<file path="src/rtl/dma_pkg.sv">
// rtl/dma_pkg.sv - shared dma_engineer constants and FSM state encoding
//
// Purpose: widths and state encoding shared by the layer controllers and
//          the dma_engineer read responder.
// Contents: DMA_ADDR_W, DMA_DATA_W, dma_state_e (ST_IDLE, ST_ACK, ST_RUN).
package dma_pkg;

  localparam int DMA_ADDR_W = 27;
  localparam int DMA_DATA_W = 512;

  typedef enum logic [1:0] {
    ST_IDLE = 2'd0,
    ST_ACK  = 2'd1,
    ST_RUN  = 2'd2
  } dma_state_e;

endpackage

</file>
<file path="src/rtl/dma_rd_issue.sv">
// rtl/dma_rd_issue.sv - beat issue counter and outstanding-read credit limiter
//
// Purpose: generates beat-granular memory read requests for one command,
//          limiting reads accepted but not yet returned to MAX_OUTSTANDING.
// Ports:
//   clk, rst     clock and synchronous active-high reset
//   clear        restart counters for a new command
//   run          command is in its transfer phase
//   base_addr    first beat address of the command
//   len          beat count of the command
//   ret          a read beat is being returned this cycle
//   mem_rd_rdy   memory accepts the request this cycle
//   mem_rd_req   read request valid
//   mem_rd_addr  beat address of the request
import dma_pkg::*;

module dma_rd_issue #(
  parameter int ADDR_W          = DMA_ADDR_W,
  parameter int MAX_OUTSTANDING = 8
) (
  input  logic              clk,
  input  logic              rst,
  input  logic              clear,
  input  logic              run,
  input  logic [ADDR_W-1:0] base_addr,
  input  logic [ADDR_W-1:0] len,
  input  logic              ret,
  input  logic              mem_rd_rdy,
  output logic              mem_rd_req,
  output logic [ADDR_W-1:0] mem_rd_addr
);

  localparam int OUT_W = $clog2(MAX_OUTSTANDING) + 1;

  logic [ADDR_W-1:0] issued_q, issued_d;
  logic [OUT_W-1:0]  out_q, out_d;
  logic              accept;

  always_comb begin
    // Request depends only on registered state, so an unaccepted request
    // and its address stay stable until the memory takes it.
    mem_rd_req  = run && (issued_q < len) && (out_q < OUT_W'(MAX_OUTSTANDING));
    mem_rd_addr = base_addr + issued_q;
    accept      = mem_rd_req && mem_rd_rdy;
    issued_d    = issued_q;
    out_d       = out_q;
    if (clear) begin
      issued_d = '0;
      out_d    = '0;
    end else begin
      if (accept) begin
        issued_d = issued_q + ADDR_W'(1);
      end
      // Accept and return in the same cycle cancel out.
      if (accept && !ret) begin
        out_d = out_q + OUT_W'(1);
      end else if (!accept && ret) begin
        out_d = out_q - OUT_W'(1);
      end
    end
  end

  always_ff @(posedge clk) begin
    if (rst) begin
      issued_q <= '0;
      out_q    <= '0;
    end else begin
      issued_q <= issued_d;
      out_q    <= out_d;
    end
  end

endmodule

</file>
<file path="src/rtl/dma_engineer_rd.sv">
// rtl/dma_engineer_rd.sv - dma_engineer read responder between a layer and memory
//
// Purpose: accepts one read command per req/ack handshake, issues beat reads
//          to the memory read port and streams the returned beats in order.
// Ports:
//   clk, rst                 clock and synchronous active-high reset
//   dma_engineer_req         level command request, held until ack
//   dma_engineer_ack         one-cycle command-captured pulse
//   dma_engineer_start_addr  first beat address
//   dma_engineer_length      beat count
//   dma_engineer_dout        returned beat, holds when dout_en is low
//   dma_engineer_dout_en     beat valid (no backpressure)
//   dma_engineer_dout_eop    marks the last beat of the command
//   mem_rd_req/addr/rdy      memory read request channel
//   mem_rd_valid/data        in-order memory read data
//   busy                     high from ack through the eop cycle
import dma_pkg::*;

module dma_engineer_rd #(
  parameter int          ADDR_W          = DMA_ADDR_W,
  parameter int          DATA_W          = DMA_DATA_W,
  parameter int          MAX_OUTSTANDING = 8,
  parameter int unsigned BASE_ADDR       = 0
) (
  input  logic              clk,
  input  logic              rst,
  input  logic              dma_engineer_req,
  output logic              dma_engineer_ack,
  input  logic [ADDR_W-1:0] dma_engineer_start_addr,
  input  logic [ADDR_W-1:0] dma_engineer_length,
  output logic [DATA_W-1:0] dma_engineer_dout,
  output logic              dma_engineer_dout_en,
  output logic              dma_engineer_dout_eop,
  output logic              mem_rd_req,
  output logic [ADDR_W-1:0] mem_rd_addr,
  input  logic              mem_rd_rdy,
  input  logic              mem_rd_valid,
  input  logic [DATA_W-1:0] mem_rd_data,
  output logic              busy
);

  dma_state_e        state_q, state_d;
  logic [ADDR_W-1:0] addr_q, addr_d;
  logic [ADDR_W-1:0] len_q, len_d;
  logic [ADDR_W-1:0] recv_q, recv_d;
  logic [DATA_W-1:0] dout_q, dout_d;
  logic              dout_en_q, dout_en_d;
  logic              eop_q, eop_d;
  logic              clear, run, ret;

  always_comb begin
    state_d          = state_q;
    addr_d           = addr_q;
    len_d            = len_q;
    recv_d           = recv_q;
    dout_d           = dout_q;
    dout_en_d        = 1'b0;
    eop_d            = 1'b0;
    dma_engineer_ack = 1'b0;
    clear            = 1'b0;
    run              = 1'b0;
    ret              = 1'b0;
    case (state_q)
      ST_IDLE: begin
        // The eop cycle still counts as busy; req is looked at only once it
        // has passed, which puts a new ack two cycles after the eop.
        if (dma_engineer_req && !eop_q) begin
          addr_d  = dma_engineer_start_addr + ADDR_W'(BASE_ADDR);
          len_d   = dma_engineer_length;
          state_d = ST_ACK;
        end
      end
      ST_ACK: begin
        dma_engineer_ack = 1'b1;
        clear            = 1'b1;
        recv_d           = '0;
        state_d          = (len_q == '0) ? ST_IDLE : ST_RUN;
      end
      ST_RUN: begin
        run = 1'b1;
        if (mem_rd_valid) begin
          ret       = 1'b1;
          dout_d    = mem_rd_data;
          dout_en_d = 1'b1;
          recv_d    = recv_q + ADDR_W'(1);
          if (recv_q == len_q - ADDR_W'(1)) begin
            eop_d   = 1'b1;
            state_d = ST_IDLE;
          end
        end
      end
      default: state_d = ST_IDLE;
    endcase
  end

  always_ff @(posedge clk) begin
    if (rst) begin
      state_q   <= ST_IDLE;
      addr_q    <= '0;
      len_q     <= '0;
      recv_q    <= '0;
      dout_q    <= '0;
      dout_en_q <= 1'b0;
      eop_q     <= 1'b0;
    end else begin
      state_q   <= state_d;
      addr_q    <= addr_d;
      len_q     <= len_d;
      recv_q    <= recv_d;
      dout_q    <= dout_d;
      dout_en_q <= dout_en_d;
      eop_q     <= eop_d;
    end
  end

  assign dma_engineer_dout     = dout_q;
  assign dma_engineer_dout_en  = dout_en_q;
  assign dma_engineer_dout_eop = eop_q;
  assign busy                  = (state_q != ST_IDLE) || eop_q;

  dma_rd_issue #(
    .ADDR_W          (ADDR_W),
    .MAX_OUTSTANDING (MAX_OUTSTANDING)
  ) u_issue (
    .clk         (clk),
    .rst         (rst),
    .clear       (clear),
    .run         (run),
    .base_addr   (addr_q),
    .len         (len_q),
    .ret         (ret),
    .mem_rd_rdy  (mem_rd_rdy),
    .mem_rd_req  (mem_rd_req),
    .mem_rd_addr (mem_rd_addr)
  );

endmodule

</file>
<file path="config.mk">
export PLATFORM = ihp-sg13g2
export DESIGN_NAME = dma_engineer_rd
export DESIGN_NICKNAME = d
export VERILOG_FILES = /design/src/rtl/dma_pkg.sv /design/src/rtl/dma_rd_issue.sv /design/src/rtl/dma_engineer_rd.sv
export SDC_FILE = /design/constraint.sdc
export NUM_CORES = 1
export LEC_CHECK = 0
export ABC_CLOCK_PERIOD_IN_PS = 2000
export BUFFER_PORTS_ARGS = -buffer_cell sg13g2_buf_2
export CAP_MARGIN = 10
export CORE_AREA = 20 20 461 464
export DETAILED_ROUTE_END_ITERATION = 12
export DIE_AREA = 0 0 481 484
export PLACE_DENSITY = 0.49
export SLEW_MARGIN = 20
export SYNTH_ARGS = -nofsm -noshare
export SYNTH_HDL_FRONTEND = slang
export SYNTH_HIERARCHICAL = 1
export SYNTH_SLANG_ARGS = --single-unit
</file>
<file path="constraint.sdc">
create_clock -name clk -period 2 [get_ports clk]
set_clock_uncertainty 0.2 [all_clocks]
set_input_delay 0.3 -clock clk [delete_from_list [all_inputs] [get_ports clk]]
set_output_delay 0.3 -clock clk [all_outputs]
set_load 0.02 [all_outputs]
</file>
==> impl_results.md, run 1 <==
* RSZ-0062 raised after global routing: yes
* Critical R2R Launch: u_issue/issued_q[1]
* Area share of the largest cell type after synthesis at 57.0%
* Area fraction in and, or, nand and nor cells after synthesis at 22.1%
* IO Pins at 1,115
* Largest family of logic cells by synthesized area: simple AND/OR/NAND/NOR gates
* Mux contribution to synthesized area at 0.706%
* Slew HR at 87.0%
* PD cells at 376 mW/mm^2
* All-Layer GR Usage at 11.1%
* Sequential share of the synthesized area at 57.0%
* Clock Latency Late Sink at 0.35 ns
* GPL Wtd Cong at 0.650
* Critical hold path startpoint: dma_engineer_dout[25]
* Worst slew pin tran at 0.327 ns
* Worst hold path class: flop to flop
* Synth Area per Inst at 16.2 um^2
* Clock-pin slew on the worst setup and hold paths at 0.02 ns
* LEAKAGE at 7360 nW
* Root Driver: buf_16
* Failing checks: fanout limit, setup timing
* Area Overhead vs Synth at 56.7%
* Final wirelength at 207 mm
* Synth unique cells at 35
* Largest net degree at the start of global routing at 17
* Min setup slack post-route at -0.657 ns
* Setup Crit Path Kind: flop to primary output
* Nets@finish at 6,590
* Tap cells at 0
* Max Fclk at 376 MHz
* DR vias at 31,900
* CP required at 1.50 ns
* Starting Density at 27.9%
* Period utilization at 133%
* Crit end category: primary output
* Number of antenna violations at the first check in global routing at 4
* First-pass iteration count of the detailed router at 5
* CP max FO at 4
* MaxCap Viol Count at 0
* Placed Area at 0.0704 mm^2
* XOR/XNOR Fraction of Synth Area at 2.72%
* Final Max Tran Viols at 0
* Min Tclk post-route at 2.66 ns
* Critical Path AT at 2.16 ns
* Max-fanout violation count at 1
* Post-route cell area at 0.0846 mm^2
* First DRT Iteration DRCs at 1,773
* Worst reg2reg path depth at 17
* First-pass GRT wire length at 284 mm
* R2R Path End: u_issue/issued_q[9]
* R2r setup slk at -0.23 ns
* Final setup vio count at 49
* Clock sinks at 628
* H-tree Lvls at 4
* Share of cells above drive strength 1 at 22.4%
* Die span in x at 481 um
* Compound-Gate Fraction of Synth Area at 12.3%
* Die Ht at 484 um
* Largest cells by area after synthesis: dfrbpq_1 (57%), nand2_1 (16%), a21oi_1 (10%)
* Number of global-route vias before repair at 33,100
* TritonCTS clock tree: built
* Seq cells post-synth at 628
* Number of failing hold endpoints at the final stage at 0
* Wirelength per Cell at 34.4 um
* Util after Layout at 43.8%
* Worst-case clock buffer depth at 3
* Core area at 0.193 mm^2
* Row count at 116
* Synth Cell Area at 0.0540 mm^2
* Hold path endpoint: dma_engineer_dout[25]
* Port Buffers at 1,114
* Yosys top cell by area: dfrbpq_1
* WHS Path Cells at 2
* Crit start category: flop
* Post-Syn Instances at 3,335
* Post-DRT Antenna Nets at 0
* DIE AREA at 0.233 mm^2
* DPL Wire Length at 173 mm
* Status: finished, violations left
* Gr ovfl total at 0
* Synth warn at 4
* Drt drc at 0
* Inserted Clock Buffers at 96
* Via/cell ratio at 5.30
* Max IR drop VDD at 10.8 mV
==> cell type report <==
class	count	area, um^2
tie	628	4560
clock buffer	97	4400
inverter	51	278
clock inverter	1	10.9
sequential	628	30800
timing repair buffer	2246	24000
antenna	1	5.44
multi-input combinational	2368	20600
fill	11700	109000
==> registers in the layout, summed over array words and instances (netlist names) <==
register,cells
addr_q,27
dma_engineer_dout,512
dma_engineer_dout_eop,1
state_q,2
u_issue/out_q,4
recv_q,27
u_issue/issued_q,27
len_q,27
dma_engineer_dout_en,1
==> cell usage after synthesis (all sizes together) <==
cell	n
xor2	38
nand2b	32
a21o	12
and4	12
nand3	40
or4	1
nor4	15
and3	8
buf	286
a221oi	16
nand3b	11
nor2b	23
nand4	37
or2	14
a21oi	608
nand2	1191
mux2	21
nor2	78
nor3	34
dfrbpq	628
or3	9
xnor2	63
tiehi	2
and2	24
o21ai	64
a22oi	17
inv	51
==> per-stage QoR <==
step / power, W / hold WS [ns] / cells / setup TNS (ns) / worst slack (ns)
6_report: 0.0318 / 0.0924 / 6020 / -13.63 / -0.657
5_1_grt: 0.0327 / 0.0432 / 6020 / -24.87 / -0.939
4_1_cts: 0.0319 / 0.0217 / 6017 / -17.53 / -0.801
3_5_place_dp: 0.0200 / 0.0881 / 5324 / -12.72 / -0.340
3_3_place_gp: 0.0200 / 0.0828 / 5322 / -7.18 / -0.310
2_1_floorplan: 0.0188 / 0.0755 / 3961 / -0.567 / -0.178
==> cells by family (layout without fill, tap and decap cells) <==
family | count (synthesis) | in the layout
other | 2 | 629
muxes | 21 | 21
buffers and inverters | 337 | 2395
DFF | 628 | 628
and+or+nand+nor | 1529 | 1529
xor gates and xnor gates | 101 | 101
AOI/OAI and AO/OA | 717 | 717
==> timing repair <==
action                     CTS  global route
hold endpoints to repair   569             0
setup buffers               29            12
setup endpoints to repair   59           108
hold buffers               569             0
resized for setup           39            19
pin swaps                   37            35
==> routing by layer <==
layer	GRT usage, %	routed length, um	vias up
Metal5	0.0786	440	-
Metal4	0.712	8540	14
Metal3	18.7	96700	821
Metal2	25.6	101000	14900
Metal1	-	-	16200
==> placed cells by master, fill, tap and decap left out, types with 16 or more instances in the layout <==
cell type and n:
nand2_1 1188, buf_2 1179, tiehi 628, dfrbpq_1 622, a21oi_1 605, dlygate4sd3_1 569
buf_1 465, buf_16 98, nor2_1 73, o21ai_1 64, xnor2_1 63, inv_1 51
nand3_1 40, xor2_1 38, nand4_1 37, nand2b_1 32, nor3_1 27, and2_1 23
nor2b_1 22, mux2_1 20, a22oi_1 17, buf_8 17, a221oi_1 16
==> worst max-delay path, cell delays in order, from the launching register on <==
cell and delay (ns):
dfrbpq_2 0.20, xnor2_1 0.12, nor3_2 0.13, buf_1 0.09
and4_1 0.14, a221oi_1 0.15, o21ai_1 0.17, nand4_1 0.28
buf_2 0.16, a21oi_2 0.07, o21ai_1 0.08, xnor2_1 0.10
buf_2 0.11
==> report_power, final <==
part / switching (W) / internal [W]
sequential: 0.000135 / 0.0175
combinational: 0.00159 / 0.00150
clock: 0.00401 / 0.00705
==> how the worst max path moves through the flow <==
stage	startpoint	end	depth (start not counted)
finish	u_issue/issued_q[10]	mem_rd_addr[24]	12
global route	addr_q[4]	mem_rd_addr[25]	11
CTS	u_issue/issued_q[4]	mem_rd_addr[25]	11
detailed placement	u_issue/issued_q[10]	mem_rd_addr[24]	12
global placement	u_issue/issued_q[10]	mem_rd_addr[24]	12
floorplan	u_issue/issued_q[4]	mem_rd_addr[13]	12
Power figures use the tool's default switching activity.
==> run 2: changes to the inputs <==
Settings changed: ABC_CLOCK_PERIOD_IN_PS 2000 to 3200, PLACE_DENSITY 0.49 to 0.47.
Clock period 2 ns to 3.2 ns, I/O delays scaled along.
==> run 2 against run 1 <==
The flow finishes with violations (fanout limit). Clock power fell by 38%. Cell area shrank 3.1%. Setup slack better by 1.0 ns. Total power fell by 38%. Sequential power is 38% lower. Clock-buffer cell count unchanged. Critical path depth is 1 higher. Worst hold slack better by 0.00065 ns. Critical endpoint is now mem_rd_addr[25]. Largest power group unchanged.
==> impl_results.md, run 2 (synthesized netlist as in run 1, its figures left out) <==
* Status: finished, violations left
* Failing checks: fanout limit
* Nets@finish at 6,346 (-3.7%)
* Final Max Tran Viols at 0 (unchanged)
* Int Pwr at 0.0162 W (-38%)
* Gr ovfl total at 0 (unchanged)
* Commonest cells after routing, fill and taps aside: nand2_1 (1,191), buf_2 (1,136), tiehi (628)
* RSZ-0062 raised after global routing: yes
* Worst-case clock buffer depth at 3 (unchanged)
* Final Instance Count excl. Fillers at 5,775 (-4.1%)
* Largest net degree at the start of global routing at 17 (unchanged)
* P_sw at 0.00356 W (-38%)
* Min Tclk post-route at 2.85 ns
* Post-DRT Antenna Nets at 0 (unchanged)
* Clock-pin slew on the worst setup and hold paths at 0.02 ns (about the same)
* Root Driver: buf_16
* Crit start category: flop
* All-Layer GR Usage at 10.7% (-0.41 points)
* Core area at 0.193 mm^2 (unchanged)
* Setup Crit Path Kind: flop to primary output
* First DRT Iteration DRCs at 1,672 (-5.7%)
* CP required at 2.52 ns (+1.02 ns)
* Max IR drop VDD at 16.7 mV (+54%)
* First-pass iteration count of the detailed router at 5 (unchanged)
* # diodes at 0 (-1)
* H-tree Lvls at 4 (unchanged)
* PD cells at 241 mW/mm^2 (-36%)
* Max Fclk at 351 MHz
* Slew HR at 79.0% (-8.0 points)
* Commonest non-fill, non-tap cell in the layout: nand2_1
* Metal2 wire length at 103 mm (+1.5%)
* Drt drc at 0 (unchanged)
* Starting Density at 27.9% (unchanged)
* MaxCap Viol Count at 0 (unchanged)
* Critical Path AT at 2.17 ns (about the same)
* Max-fanout violation count at 1 (unchanged)
* Tap cells at 0 (unchanged)
* Period utilization at 88.9%
* Wirelength per Cell at 35.1 um (+2.1%)
* CP max FO at 8 (+4)
* Crit end category: primary output
* Sequential share of power at 55.8% (+0.4 points)
* Number of failing hold endpoints at the final stage at 0 (unchanged)
* Final setup vio count at 0 (-100%)
* DPL Wire Length at 170 mm (-1.6%)
* Wire length on Metal4 at 5.50 mm (-36%)
* DR vias at 30,900 (-3.1%)
* Port Buffers at 1,114 (unchanged)
* Die Ht at 484 um (unchanged)
* Switching share of power at 18.0% (-0.028 points)
* DIE AREA at 0.233 mm^2 (unchanged)
* Max reg flops at 512 (unchanged)
* Worst slew pin tran at 0.527 ns (+0.200 ns)
* Share of cells above drive strength 1 at 22.0% (-0.42 points)
* Metal3 WL at 94.4 mm (-2.4%)
* Number of antenna violations at the first check in global routing at 0 (-4)
* Util after Layout at 42.5% (-1.3 points)
* Number of fill cells in the layout at 12,000 (+2.4%)
* Clock sinks at 628 (unchanged)
* Die span in x at 481 um (unchanged)
* Comb power frac at 9.1% (-0.6 points)
* Clock power share at 35.1% (+0.3 points)
* Row count at 116 (unchanged)
* LEAKAGE at 7450 nW (+1.3%)
* Number of global-route vias before repair at 31,200 (-5.8%)
* IO Pins at 1,115 (unchanged)
* First-pass GRT wire length at 271 mm (-4.3%)
* Inserted Clock Buffers at 96 (unchanged)
* Final wirelength at 203 mm (-2.0%)
* Area Overhead vs Synth at 51.9%
* TritonCTS clock tree: built
* Clock Latency Late Sink at 0.38 ns (+0.03 ns)
* Via/cell ratio at 5.35 (+1.0%)
* Dpl cells at 5,126 (-3.7%)
* Worst hold path class: flop to flop
* GPL Wtd Cong at 0.647 (-0.38%)
==> run 2: layer usage <==
| metal | up-vias | GRT usage (%) | share of wire, % |
|---|---|---|---|
| Metal5 | - | 0 | 0.028 |
| Metal4 | 8 | 0.253 | 2.7 |
| Metal3 | 570 | 18.1 | 47 |
| Metal2 | 14700 | 25.1 | 51 |
| Metal1 | 15700 | - | - |
==> run 2: final timing paths <==
check / from / end / slack [ns] / cells after the start
hold / removal: dma_engineer_dout[137] / dma_engineer_dout[137] / 0.09 / 2
hold reg to reg: dma_engineer_dout[137] / dma_engineer_dout[137] / 0.09 / 2
setup reg to reg: u_issue/issued_q[0] / u_issue/issued_q[17] / 0.67 / 15
setup / recovery: u_issue/issued_q[10] / mem_rd_addr[25] / 0.35 / 13
==> run 2: critical path: stages, from the launching register on <==
cell and delay (ns):
dfrbpq_2 0.22, xnor2_1 0.15, nor3_2 0.15, a221oi_1 0.12, nor3_2 0.13, a221oi_1 0.06, buf_2 0.11, o21ai_1 0.12
nand4_1 0.13, buf_4 0.12, a221oi_1 0.18, nor3_2 0.07, xnor2_1 0.09, buf_2 0.13
==> run 2: through the flow <==
stage / hold WS (ns) / TNS [ns] / instance area, um^2 / setup WS (ns) / power (W)
6_report: 0.0931 / 0 / 82000 / 0.354 / 0.0198
5_1_grt: 0.00278 / -0.222 / 82000 / -0.0698 / 0.0203
4_1_cts: 0.000150 / 0 / 79000 / 0.0659 / 0.0197
3_5_place_dp: 0.0890 / 0 / 68700 / 0.409 / 0.0125
3_3_place_gp: 0.0853 / 0 / 68700 / 0.458 / 0.0125
2_1_floorplan: 0.0755 / 0 / 58500 / 0.824 / 0.0118
==> run 2: timing repair <==
action | CTS | global route
hold endpoints to repair | 357 | 174
pin swaps | 0 | 25
setup buffers | 3 | 18
gates resized for setup | 0 | 18
hold buffers | 357 | 173
endpoints found under the setup margin | 1 | 14
==> run 2: power by group through the flow <==
stage | Combinational [W] | Clock [W] | Sequential, W
2_1_floorplan | 0.000587 | 0 | 0.0112
3_3_place_gp | 0.00134 | 0 | 0.0111
3_5_place_dp | 0.00134 | 0 | 0.0111
4_1_cts | 0.00163 | 0.00701 | 0.0110
5_1_grt | 0.00195 | 0.00732 | 0.0110
6_report | 0.00179 | 0.00693 | 0.0110
==> run 2: layout make-up <==
| type | instances | area (um^2) | area share [%] |
|---|---|---|---|
| sequential | 628 | 30800 | 37.5 |
| timing repair buffer | 2002 | 21500 | 26.2 |
| multi-input combinational | 2368 | 20500 | 25.0 |
| tie | 628 | 4560 | 5.56 |
| clock buffer | 97 | 4400 | 5.36 |
| inverter | 51 | 278 | 0.338 |
| clock inverter | 1 | 10.9 | 0.0133 |
==> run 3: changes to the inputs <==
Settings changed: SETUP_SLACK_MARGIN from default to 0.4.
==> run 3 against run 2 <==
The flow still finishes with violations (fanout limit). Setup slack worse by 0.20 ns. Die area unchanged. Clock power about the same. Cell count up 1.2%. Sequential cell count unchanged. Sequential share of layout area down 0.27 points. Via count up 0.96%. Sequential power about the same. Worst hold slack about the same. Clock-buffer cell count unchanged. Cell area up 0.81%. Largest power group unchanged. Highest routed layer unchanged.
==> impl_results.md, run 3 (synthesized netlist as in run 1, its figures left out) <==
* Status: finished, violations left
* Failing checks: fanout limit
* Clock power share at 35.1% (about the same)
* First-pass GRT wire length at 273 mm (+0.66%)
* Critical Path AT at 2.36 ns (+0.19 ns)
* LEAKAGE at 7420 nW (-0.47%)
* Critical hold path startpoint: dma_engineer_dout[137]
* Inserted Clock Buffers at 96 (unchanged)
* IO Pins at 1,115 (unchanged)
* WHS Path Cells at 2 (unchanged)
* Worst stage delay on the critical path at 0.20 ns (-0.02 ns)
* Number of global-route vias before repair at 31,500 (+0.86%)
* CP cell instances: xnor2_1, buf_1, buf_1, buf_2, buf_2, buf_2, buf_2, buf_2, buf_2, buf_2, buf_1, buf_1, buf_1, buf_2, buf_2, buf_1, buf_1, buf_1, buf_2, buf_2, buf_2, xor2_1, buf_2
* R2R Path End: u_issue/issued_q[17]
* Gr ovfl total at 0 (unchanged)
* H-tree Lvls at 4 (unchanged)
* Slew HR at 79.6% (+0.66 points)
* All-Layer GR Usage at 10.8% (+0.065 points)
* Wirelength per Cell at 34.9 um (-0.54%)
* Most used cell, CP: buf_2
* Number of antenna violations at the first check in global routing at 0 (unchanged)
* # diodes at 0 (unchanged)
* Starting Density at 27.9% (unchanged)
* Via/cell ratio at 5.34 (-0.28%)
* Crit end category: primary output
* First DRT Iteration DRCs at 1,734 (+3.7%)
* Final setup vio count at 0 (unchanged)
* Switching share of power at 18.1% (+0.035 points)
* Setup Crit Path Kind: flop to primary output
* Max-fanout violation count at 1 (unchanged)
* Nets@finish at 6,418 (+1.1%)
* Max IR drop VDD at 16.7 mV (about the same)
* Min Tclk post-route at 3.04 ns (+0.197 ns)
* Setup TNS at 0 ns (unchanged)
* Final total power at 0.0198 W (+0.17%)
* Port Buffers at 1,114 (unchanged)
* Worst hold path class: flop to flop
* Die span in x at 481 um (unchanged)
* Drt drc at 0 (unchanged)
* GPL Wtd Cong at 0.647 (unchanged)
* Comb power frac at 9.2% (about the same)
* DR vias at 31,200 (+0.96%)
* Final Instance Count excl. Fillers at 5,847 (+1.2%)
* Largest net degree at the start of global routing at 17 (unchanged)
* P_sw at 0.00357 W (+0.36%)
* Row count at 116 (unchanged)
* Max Fclk at 329 MHz (-6.5%)
* Clock-pin slew on the worst setup and hold paths at 0.02 ns (about the same)
* R2r setup slk at 0.66 ns (about the same)
* Final hold slack at 0.0931 ns (-0.0000223 ns)
* RSZ-0062 raised after global routing: yes
* First-pass iteration count of the detailed router at 5 (unchanged)
* Clock sinks at 628 (unchanged)
* Final wirelength at 204 mm (+0.70%)
* Area Overhead vs Synth at 53.1%
* Int Pwr at 0.0162 W (+0.12%)
* Core area at 0.193 mm^2 (unchanged)
* Worst slew pin tran at 0.510 ns (-0.0166 ns)
* Worst-case clock buffer depth at 3 (unchanged)
* Root Driver: buf_16
* Worst path slowest cell: dfrbpq_2
* Hold path endpoint: dma_engineer_dout[137]
* Final Max Tran Viols at 0 (unchanged)
* CP required at 2.52 ns (about the same)
* PD cells at 239 mW/mm^2 (-0.64%)
* Max reg flops at 512 (unchanged)
* Crit start category: flop
* DPL Wire Length at 170 mm (unchanged)
* Die Ht at 484 um (unchanged)
* Tap cells at 0 (unchanged)
* Util after Layout at 42.8% (+0.34 points)
* Dpl cells at 5,126 (unchanged)
* Period utilization at 95.1% (+6.2 points)
* DIE AREA at 0.233 mm^2 (unchanged)
* Commonest non-fill, non-tap cell in the layout: nand2_1
* Number of failing hold endpoints at the final stage at 0 (unchanged)
* Commonest cells after routing, fill and taps aside: nand2_1 (1,190), buf_2 (1,160), tiehi (628)
* Worst reg2reg path depth at 15 (unchanged)
* TritonCTS clock tree: built
* Share of cells above drive strength 1 at 22.6% (+0.53 points)
* Clock Latency Late Sink at 0.38 ns (about the same)
* CP max FO at 3 (-5)
* Post-DRT Antenna Nets at 0 (unchanged)
* Critical R2R Launch: u_issue/issued_q[1]
* Sequential share of power at 55.7% (about the same)
* MaxCap Viol Count at 0 (unchanged)
-- run 3: repair_timing --
action                     in CTS  in global routing
hold buffers                  357                173
setup endpoints to repair      14                 17
hold endpoints to repair      357                174
pin swaps                      18                 38
setup buffers                  75                 18
gates resized for setup        25                 42
-- run 3: worst max path at each step --
| stage | from | to | slack, ns |
|---|---|---|---|
| after global placement | u_issue/issued_q[10] | mem_rd_addr[25] | 0.46 |
| final | u_issue/issued_q[10] | mem_rd_addr[10] | 0.16 |
| after CTS | u_issue/issued_q[1] | mem_rd_addr[26] | 0.29 |
| after global routing | u_issue/issued_q[10] | mem_rd_addr[10] | -0.18 |
| after floorplan | u_issue/issued_q[4] | mem_rd_addr[13] | 0.82 |
| after detailed placement | u_issue/issued_q[10] | mem_rd_addr[25] | 0.41 |
-- run 3: cell type report --
cell class | count | area (um^2)
Inverter | 51 | 278
Timing Repair Buffer | 2074 | 22100
Multi-Input combinational cell | 2368 | 20500
Tie cell | 628 | 4560
Sequential cell | 628 | 30800
Clock inverter | 1 | 10.9
Fill cell | 12000 | 111000
Clock buffer | 97 | 4400
-- run 3: power groups by stage --
stage                     combinational [W]  clock [W]  sequential, W
after floorplan                    0.000587          0         0.0112
after global placement              0.00134          0         0.0111
after detailed placement            0.00134          0         0.0111
after CTS                           0.00165    0.00701         0.0110
after global routing                0.00198    0.00732         0.0110
final                               0.00182    0.00694         0.0110
-- run 3: through the flow --
step | setup WS, ns | instance area [um^2]
final | 0.156 | 82700
after floorplan | 0.824 | 58500
after global placement | 0.458 | 68700
after CTS | 0.294 | 79600
after detailed placement | 0.409 | 68700
after global routing | -0.181 | 82700
-- run 3: critical path: cells and delay by family, from the launching register on --
family	cells	cell delay [ns]
buffers and inverters	21	1.58
XOR/XNOR	2	0.22
flip-flops	1	0.20
-- run 3: metal layers --
metal   share of wire, %  up-vias  track usage, %  routed length, um
Metal3                46      644            18.1              94700
Metal2                51    14700            25.3             103000
Metal1                 -    15800               -                  -
Metal4               3.0        2           0.261               6220
Metal5            0.0029        -               0                  6
